`config.mk`:
```
export PLATFORM = ihp-sg13g2
export DESIGN_NAME = grau_pertinencia_trapezio
export DESIGN_NICKNAME = d
export VERILOG_FILES = /design/src/rtl/grau_pertinencia_trapezio_pkg.sv /design/src/rtl/grau_pertinencia_trapezio_divisor.sv /design/src/rtl/grau_pertinencia_trapezio.sv
export SDC_FILE = /design/constraint.sdc
export NUM_CORES = 1
export LEC_CHECK = 0
export BUFFER_PORTS_ARGS = -buffer_cell sg13g2_buf_2
export CORE_ASPECT_RATIO = 0.75
export CORE_MARGIN = 22
export CORE_UTILIZATION = 62
export CTS_CLUSTER_DIAMETER = 60
export DETAILED_ROUTE_END_ITERATION = 16
export GPL_TIMING_DRIVEN = 0
export PLACE_DENSITY = 0.83
export SLEW_MARGIN = 20
export SYNTH_ARGS = -nofsm -noshare
export SYNTH_HDL_FRONTEND = slang
export SYNTH_SLANG_ARGS = --single-unit
```
`constraint.sdc`:
```
create_clock -name clk -period 2.99 [get_ports clk]
set_input_delay 0.299 -clock clk [delete_from_list [all_inputs] [get_ports clk]]
set_output_delay 0.299 -clock clk [all_outputs]
set_load 0.02 [all_outputs]
```
`src/rtl/grau_pertinencia_trapezio_pkg.sv`:
```
// Shared definitions for the trapezoidal membership-degree block.
//   W_FRAC_DEF : default degree width / division steps per term
//   GRAU_MAX   : degree value representing 1.0 at the default width
//   estado_t   : controller states (IDLE, DIV1, DIV2, DONE)
//   pre_t      : outcome of the per-term pre-checks
//   pre_check  : resolves a term without division when possible
package grau_pertinencia_trapezio_pkg;

    localparam int unsigned W_FRAC_DEF = 8;
    localparam logic [W_FRAC_DEF-1:0] GRAU_MAX = '1;

    typedef enum logic [1:0] {
        ST_IDLE = 2'd0,
        ST_DIV1 = 2'd1,
        ST_DIV2 = 2'd2,
        ST_DONE = 2'd3
    } estado_t;

    typedef enum logic [1:0] {
        PRE_DIVIDE = 2'd0,
        PRE_ZERO   = 2'd1,
        PRE_ONE    = 2'd2
    } pre_t;

    // Order matters: a negative numerator wins over a zero denominator.
    function automatic pre_t pre_check(input logic signed [31:0] num,
                                       input logic signed [31:0] den);
        if (num < 0)
            return PRE_ZERO;
        else if (den == 0)
            return PRE_ONE;
        else if (den < 0)
            return PRE_ZERO;
        else if (num >= den)
            return PRE_ONE;
        else
            return PRE_DIVIDE;
    endfunction

endpackage

```
`src/rtl/grau_pertinencia_trapezio_divisor.sv`:
```
// divisor_fracionario: iterative restoring divider producing
// floor(num * 2^W_FRAC / den), one quotient bit per i_step cycle, MSB first,
// with pre-checks that force 0 or all-ones for out-of-range terms.
//   clk, rst_n : clock, synchronous active-low reset
//   i_step     : perform one division step this cycle
//   i_first    : this step is the first of a term (operands taken from i_num/i_den)
//   i_num      : numerator, two's complement
//   i_den      : denominator, two's complement
//   o_result   : term value after the current step (valid on the last step)
module divisor_fracionario
    import grau_pertinencia_trapezio_pkg::*;
#(
    parameter int unsigned W_FRAC = W_FRAC_DEF
) (
    input  logic              clk,
    input  logic              rst_n,
    input  logic              i_step,
    input  logic              i_first,
    input  logic [31:0]       i_num,
    input  logic [31:0]       i_den,
    output logic [W_FRAC-1:0] o_result
);

    localparam logic [W_FRAC-1:0] L_ONE =
        (W_FRAC == W_FRAC_DEF) ? W_FRAC'(GRAU_MAX) : '1;

    // 33 bits: remainder < den < 2^31 so the doubled value never overflows.
    logic [32:0]       r_rem;
    logic [31:0]       r_den;
    logic [W_FRAC-1:0] r_quot;
    pre_t              r_mode;

    logic [32:0]       w_rem_cur;
    logic [31:0]       w_den_cur;
    logic [W_FRAC-1:0] w_quot_cur;
    pre_t              w_mode_cur;
    logic [32:0]       w_rem_sh;
    logic              w_ge;
    logic [32:0]       w_rem_nxt;
    logic [W_FRAC-1:0] w_quot_nxt;

    // The first step of a term works straight from the operands, so no
    // separate load cycle is needed and each term takes exactly W_FRAC steps.
    always_comb begin
        w_rem_cur  = i_first ? {1'b0, i_num} : r_rem;
        w_den_cur  = i_first ? i_den : r_den;
        w_quot_cur = i_first ? '0 : r_quot;
        w_mode_cur = i_first ? pre_check(i_num, i_den) : r_mode;
        w_rem_sh   = w_rem_cur << 1;
        w_ge       = (w_rem_sh >= {1'b0, w_den_cur});
        w_rem_nxt  = w_ge ? (w_rem_sh - {1'b0, w_den_cur}) : w_rem_sh;
        w_quot_nxt = (w_quot_cur << 1) | W_FRAC'(w_ge);
    end

    always_comb begin
        case (w_mode_cur)
            PRE_ZERO: o_result = '0;
            PRE_ONE:  o_result = L_ONE;
            default:  o_result = w_quot_nxt;
        endcase
    end

    always_ff @(posedge clk) begin
        if (!rst_n) begin
            r_rem  <= '0;
            r_den  <= '0;
            r_quot <= '0;
            r_mode <= PRE_DIVIDE;
        end else if (i_step) begin
            r_rem  <= w_rem_nxt;
            r_den  <= w_den_cur;
            r_quot <= w_quot_nxt;
            r_mode <= w_mode_cur;
        end
    end

endmodule

```
`src/rtl/grau_pertinencia_trapezio.sv`:
```
// grau_pertinencia_trapezio: membership degree of a trapezoidal fuzzy set,
// Grau = min(T1, T2) with Ti = clamp(floor(Ni * 2^W_FRAC / Di), 0, 2^W_FRAC-1).
// One shared divider computes T1 (DIV1) then T2 (DIV2); fixed latency.
//   clk, rst_n      : clock, synchronous active-low reset
//   in_valid/ready  : operand handshake (ready only in IDLE)
//   Numerador_1     : x - a        Denominador_1 : b - a
//   Numerador_2     : d - x        Denominador_2 : d - c
//   Grau            : membership degree, all-ones = 1.0
//   out_valid/ready : result handshake
module grau_pertinencia_trapezio
    import grau_pertinencia_trapezio_pkg::*;
#(
    parameter int unsigned W_FRAC = W_FRAC_DEF
) (
    input  logic              clk,
    input  logic              rst_n,
    input  logic              in_valid,
    output logic              in_ready,
    input  logic [31:0]       Numerador_1,
    input  logic [31:0]       Denominador_1,
    input  logic [31:0]       Numerador_2,
    input  logic [31:0]       Denominador_2,
    output logic [W_FRAC-1:0] Grau,
    output logic              out_valid,
    input  logic              out_ready
);

    localparam int unsigned CW = (W_FRAC > 1) ? $clog2(W_FRAC) : 1;

    estado_t           r_state;
    estado_t           w_next;
    logic [31:0]       r_n1;
    logic [31:0]       r_d1;
    logic [31:0]       r_n2;
    logic [31:0]       r_d2;
    logic [CW-1:0]     r_cnt;
    logic [W_FRAC-1:0] r_t1;
    logic [W_FRAC-1:0] r_grau;

    logic              w_accept;
    logic              w_step;
    logic              w_first;
    logic              w_last;
    logic [31:0]       w_num;
    logic [31:0]       w_den;
    logic [W_FRAC-1:0] w_term;

    always_ff @(posedge clk) begin
        if (!rst_n)
            r_state <= ST_IDLE;
        else
            r_state <= w_next;
    end

    always_comb begin
        w_next   = r_state;
        in_ready = 1'b0;
        w_step   = 1'b0;
        w_last   = (r_cnt == CW'(W_FRAC - 1));
        w_first  = (r_cnt == '0);
        case (r_state)
            ST_IDLE: begin
                in_ready = 1'b1;
                if (in_valid)
                    w_next = ST_DIV1;
            end
            ST_DIV1: begin
                w_step = 1'b1;
                if (w_last)
                    w_next = ST_DIV2;
            end
            ST_DIV2: begin
                w_step = 1'b1;
                if (w_last)
                    w_next = ST_DONE;
            end
            ST_DONE: begin
                if (out_ready)
                    w_next = ST_IDLE;
            end
            default: w_next = ST_IDLE;
        endcase
        w_accept = in_valid && in_ready;
        w_num    = (r_state == ST_DIV2) ? r_n2 : r_n1;
        w_den    = (r_state == ST_DIV2) ? r_d2 : r_d1;
    end

    divisor_fracionario #(
        .W_FRAC (W_FRAC)
    ) u_div (
        .clk      (clk),
        .rst_n    (rst_n),
        .i_step   (w_step),
        .i_first  (w_first),
        .i_num    (w_num),
        .i_den    (w_den),
        .o_result (w_term)
    );

    always_ff @(posedge clk) begin
        if (!rst_n) begin
            r_n1   <= '0;
            r_d1   <= '0;
            r_n2   <= '0;
            r_d2   <= '0;
            r_cnt  <= '0;
            r_t1   <= '0;
            r_grau <= '0;
        end else begin
            if (w_accept) begin
                r_n1  <= Numerador_1;
                r_d1  <= Denominador_1;
                r_n2  <= Numerador_2;
                r_d2  <= Denominador_2;
                r_cnt <= '0;
            end
            if (w_step)
                r_cnt <= w_last ? '0 : r_cnt + CW'(1);
            if ((r_state == ST_DIV1) && w_last)
                r_t1 <= w_term;
            if ((r_state == ST_DIV2) && w_last)
                r_grau <= (w_term < r_t1) ? w_term : r_t1;
        end
    end

    assign out_valid = (r_state == ST_DONE);
    assign Grau      = r_grau;

endmodule
```
==> impl_metrics.ini, run 1 <==
[clock_tree]
cts_sinks = 222
root_buffer = buf_8
clk_pin_slew_worst_paths_ns = 0.03
ctsHtreeMaxLevel = 3
clkLatencyLatePin_ns = 0.31
cts_hold_buf = 0
cts_buffer_depth = 3
cts_tree = built
cts_made_buffers = 41

[power]
vdd_drop_max_uv = 9550
swShare_pct = 28.2
p_per_area_mw_per_mm2 = 260
internal_power_mw = 7.53
seqPwrFrac_pct = 41.4
pwr-share-comb_pct = 30.3
clockPowerShare_pct = 28.2
p_leak_nw = 840
switchingPower_mw = 2.95

[sta]
tightest_slew_ns = 0.373
hold_viol_final = 0
rsz0062_at_grt = true
period_needed_ns = 3.61
skew_ns = 0.0167
setup_slack_ns = -0.623
timing.fmax_ghz = 0.277
whs_ns = 0.154
post-route-period-util_pct = 121
max-slew-margin-rel_pct = 85.1
drv_fanout = 0
setup_viol = 42
finalMaxSlewViolations = 0

[global_route]
antenna_found_initial = 0
grt_max_degree = 9
track_usage_pct = 18.8
grt_pass1_wl_um = 147000
grt_pass1_vias = 18500
overflow = 0

[worst_setup_path]
cp_slowest_stage_delay_ns = 0.37
crit_arrival_ns = 3.79
required_ns = 3.17
start_kind = flip-flop
crit_path_top_delay_cell = a221oi_1
cp_max_fo = 8
path_class = flip-flop to flip-flop
crit_top_cell = buf_16
critPathBufInv = 15
cpLargestDelayFamily = buffers and inverters
end_kind = flip-flop

[status]
violations = setup timing
status = complete, but fails checks

[route]
dr.pass1.iters = 6
drt_iter0_drc = 3215
drc_errors = 0
viasPerCell = 7.41
drt_wl_total_um = 117000
vias = 21800
wl_per_cell_um = 39.7
ant_nets = 0

[yosys]
ys_seq_elements = 222
synth-warning-count = 1
seq_area_frac_synth_pct = 36.3
synth_area_mm2 = 0.0300
synth.most_common_cell = a21oi_1
synth_top_area_share_pct = 36.3
synth-main-ff-cell = dfrbpq_1
synth_cells = 2180
synthTopCellsByCount = a21oi_1, nand2_1, dfrbpq_1
synth_area_per_cell_um2 = 13.8
ys_types = 36
post-synth-top-area-cell = dfrbpq_1
netlist_top_cells_area = dfrbpq_1, a21oi_1, mux2_1

[layout]
syn2layout_area_growth_pct = 34.2
fin_nets = 3069
num-fill-cells = 1643
drive_gt1_share_pct = 17.5
n_antenna_cell = 0
fin_util_pct = 84.1

[die]
nWellTaps = 0
rows = 50
coreArea_mm2 = 0.0479
start_util_pct = 62.6
io_pins = 142
fp.dieH_um = 235
chipWidth_um = 298
dieArea_mm2 = 0.0699

[placement]
io_buffers = 139
place_congestion = 0.586
dp_hpwl_um = 75000

[flow_run]
maxCapViolations = 0

[min_path]
holdCritPathClass = input port to flip-flop
-- layout make-up --
cell class                 instances  area, um^2  area share (%)
clock buffer                      44        1760            4.36
inverter                          57         325           0.807
timing repair buffer             505        5660            14.1
tie                              222        1610            4.00
buffer                           254        2900            7.21
sequential                       222       10900            27.0
clock inverter                    12        85.3           0.212
multi-input combinational       1634       17000            42.3
-- worst paths after layout --
| path | depth (start not counted) | slack [ns] | end | start |
|---|---|---|---|---|
| worst max-delay path | 28 | -0.62 | Grau[1] | r_state[1] |
| worst min-delay path | 2 | 0.15 | r_state[1] | out_ready |
| worst max register to register | 28 | -0.62 | Grau[1] | r_state[1] |
| worst min register to register | 2 | 0.30 | Grau[7] | Grau[7] |
-- flip-flops by register name (all words and copies together) (netlist names) --
register	flops
r_d2	32
u_div.r_mode	2
r_d1	32
u_div.r_rem	32
r_t1	8
u_div.r_quot	7
r_cnt	3
u_div.r_den	32
r_n1	32
r_n2	32
Grau	8
r_state	2
-- power groups by stage --
| stage | Clock [mW] | Sequential (mW) | Combinational (mW) |
|---|---|---|---|
| finish | 2.96 | 4.34 | 3.18 |
| global route | 3.03 | 4.35 | 3.25 |
| global placement | 0 | 4.35 | 1.80 |
| detailed placement | 0 | 4.36 | 1.96 |
| floorplan | 0 | 4.33 | 1.35 |
| CTS | 2.88 | 4.33 | 2.33 |
-- layout by cell type, fill, tap and decap left out, types with 39 or more instances in the layout --
| cell type | n |
|---|---|
| buf_1 | 448 |
| nand2_1 | 266 |
| a21oi_1 | 235 |
| tiehi | 222 |
| dfrbpq_1 | 221 |
| buf_2 | 189 |
| nand3_1 | 171 |
| nor2_1 | 136 |
| mux2_1 | 105 |
| o21ai_1 | 102 |
| buf_16 | 75 |
| xnor2_1 | 74 |
| buf_8 | 70 |
| a21oi_2 | 67 |
| nand2b_1 | 63 |
| inv_1 | 60 |
| and2_1 | 50 |
| xor2_1 | 43 |
| nor2b_1 | 39 |
-- stage by stage --
stage | cells | instance area (um^2) | TNS (ns) | power, mW | worst slack, ns
after floorplan | 2401 | 31600 | 0 | 5.67 | 0.372
after global placement | 2540 | 32900 | -4.47 | 6.15 | -0.286
after detailed placement | 2669 | 33800 | -79.54 | 6.32 | -1.90
after CTS | 2875 | 38600 | -0.912 | 9.54 | -0.146
after global routing | 2950 | 40300 | -12.76 | 10.6 | -0.640
final | 2950 | 40300 | -10.72 | 10.5 | -0.623
-- kinds of logic after synthesis --
group | synth area share, %
mux | 6.96
other cells | 0.0242
compound gates | 16.3
flops | 36.3
simple gates | 25.6
buf+inv | 9.22
xor+xnor | 5.66
-- per-layer routing --
metal	vias up	routed length [um]	GRT usage (%)
Metal5	-	4610	1.42
Metal4	437	21500	3.35
Metal3	2857	46800	30.0
Metal2	9699	44200	42.1
Metal1	8856	-	-
-- what timing repair did --
item	in CTS	in global routing
setup buffers	159	98
setup endpoints to repair	61	40
resized for setup	255	147
pin swaps	86	117
Power figures use the tool's default switching activity.
==> inputs of run 2 (changes only) <==
--- a/config.mk
+++ b/config.mk
@@ -11,7 +11,7 @@
 export CORE_UTILIZATION = 62
 export CTS_CLUSTER_DIAMETER = 60
 export DETAILED_ROUTE_END_ITERATION = 16
-export GPL_TIMING_DRIVEN = 0
+export GPL_TIMING_DRIVEN = 1
 export PLACE_DENSITY = 0.83
 export SLEW_MARGIN = 20
 export SYNTH_ARGS = -nofsm -noshare
==> impl_metrics.ini, run 2 (synthesis gave the netlist of run 1 again) <==
[worst_setup_path]
start_kind = flip-flop
path_class = flip-flop to flip-flop
end_kind = flip-flop
crit_arrival_ns = 3.11
cp_max_fo = 8
required_ns = 3.17
rrSetupSlack_ns = 0.07

[sta]
whs_ns = 0.177
tightest_slew_ns = 0.418
skew_ns = 0.0117
hold_viol_final = 0
rsz0062_at_grt = true
setup_viol = 0
timing.fmax_ghz = 0.342
drv_fanout = 0
period_needed_ns = 2.92
finalMaxSlewViolations = 0
post-route-period-util_pct = 97.7
max-slew-margin-rel_pct = 83.3

[die]
start_util_pct = 62.6
fp.dieH_um = 235
chipWidth_um = 298
io_pins = 142
nWellTaps = 0
coreArea_mm2 = 0.0479
dieArea_mm2 = 0.0699
rows = 50

[clock_tree]
root_buffer = buf_8
clk_pin_slew_worst_paths_ns = 0.03
cts_tree = built
ctsHtreeMaxLevel = 3
cts_made_buffers = 39
clkLatencyLatePin_ns = 0.31
cts_buffer_depth = 3
cts_sinks = 222

[route]
drt_wl_total_um = 72000
viasPerCell = 6.46
drc_errors = 0
drt_iter0_drc = 1424
vias = 17100
dr.pass1.iters = 5
wl_per_cell_um = 27.1
ant_nets = 0

[layout]
fin_nets = 2780
final_cell_mix = nand2_1, a21oi_1, buf_1
fin_util_pct = 74.0
syn2layout_area_growth_pct = 18.1
num-fill-cells = 2159
layout_commonest_cell = nand2_1
multiInputGateArea_mm2 = 0.0166
seq_area_mm2 = 0.0109
n_antenna_cell = 0
drive_gt1_share_pct = 13.1
instances_no_fill = 2654

[power]
pwr-share-comb_pct = 21.4
seqPwrFrac_pct = 48.0
clockPowerShare_pct = 30.6
swShare_pct = 24.3
p_per_area_mw_per_mm2 = 258
vdd_drop_max_uv = 7550
switchingPower_mw = 2.22
p_leak_nw = 1000
internal_power_mw = 6.92

[flow_run]
maxCapViolations = 0

[min_path]
holdCritPathClass = input port to flip-flop

[placement]
place_congestion = 0.568
io_buffers = 141
placedCellCount = 2537
dp_hpwl_um = 56000

[global_route]
grt_max_degree = 9
track_usage_pct = 12.8
grt_pass1_vias = 15900
grt_pass1_wl_um = 107000
antenna_found_initial = 0
overflow = 0

[status]
status = finished, final reports clean
==> run 2: changes by cell type in the layout (fill, tap and decap cells not counted), moves of 11 or more <==
cell / previous run / this run
buf_1: 448 / 253
buf_8: 70 / 28
buf_16: 75 / 35
a21oi_1: 235 / 266
a21oi_2: 67 / 36
nor2_1: 136 / 152
nor2_2: 21 / 5
nor3_1: 32 / 47
nor3_2: 22 / 7
nand2_1: 266 / 277
nand2_2: 15 / 4
==> run 2: layout make-up <==
| class | count | area share (%) |
|---|---|---|
| Clock inverter | 4 | 0.0871 |
| Multi-Input combinational cell | 1634 | 47.0 |
| Sequential cell | 222 | 30.7 |
| Inverter | 57 | 0.881 |
| Tie cell | 222 | 4.55 |
| Clock buffer | 43 | 4.89 |
| Timing Repair Buffer | 472 | 11.9 |
==> run 2: power groups by stage <==
stage	clock network, mW	registers [mW]	logic, mW
5_1_grt	2.91	4.40	2.12
2_1_floorplan	0	4.33	1.35
4_1_cts	2.81	4.38	1.74
3_3_place_gp	0	4.40	1.67
3_5_place_dp	0	4.41	1.72
6_report	2.80	4.39	1.95
==> run 2: critical path, stage by stage (launching register included) <==
cell and delay (ns):
dfrbpq_2 0.20, nor3_2 0.17, buf_8 0.14, buf_8 0.09, buf_2 0.13, mux2_2 0.24
a21oi_2 0.11, a21oi_1 0.07, nor3_1 0.16, or3_1 0.16, nand4_1 0.13, o21ai_1 0.23
buf_1 0.12, buf_1 0.07, buf_1 0.06, buf_1 0.06, buf_1 0.07, buf_1 0.07
buf_1 0.08, and2_2 0.12, inv_1 0.04, a221oi_1 0.08, mux2_1 0.13, o21ai_1 0.06
==> run 2: layer usage <==
metal   vias to the layer above  share of wire (%)  wire length, um  global-route usage, %
Metal1                     8254                  -                -                      -
Metal4                        7                8.8             6330                  0.704
Metal5                        -               0.12               89                      0
Metal3                      947                 39            28400                   18.1
Metal2                     7931                 52            37200                   34.2
==> run 2: path summary, 6_finish.rpt <==
path | from | end | depth (start not counted)
worst max-delay path | r_cnt[2] | Grau[0] | 23
worst min-delay path | Numerador_1[8] | r_n1[8] | 3
worst max register to register | r_cnt[2] | Grau[0] | 23
worst min register to register | Grau[0] | Grau[0] | 2
==> run 2: through the flow <==
step / power [mW] / setup slack, ns / setup TNS [ns] / area, um^2
global route: 9.44 / -0.114 / -0.811 / 35400
floorplan: 5.67 / 0.372 / 0 / 31600
finish: 9.14 / 0.0686 / 0 / 35400
CTS: 8.94 / 0.0119 / 0 / 34300
global placement: 6.07 / 0.0556 / 0 / 32500
detailed placement: 6.13 / -0.148 / -0.655 / 32500
==> run 2: repair_timing <==
| item | 4_1_cts | 5_1_grt |
|---|---|---|
| pin swaps | 4 | 73 |
| setup buffers | 4 | 66 |
| hold buffers | 0 | 0 |
| gates resized for setup | 3 | 131 |
| setup endpoints to repair | 6 | 28 |
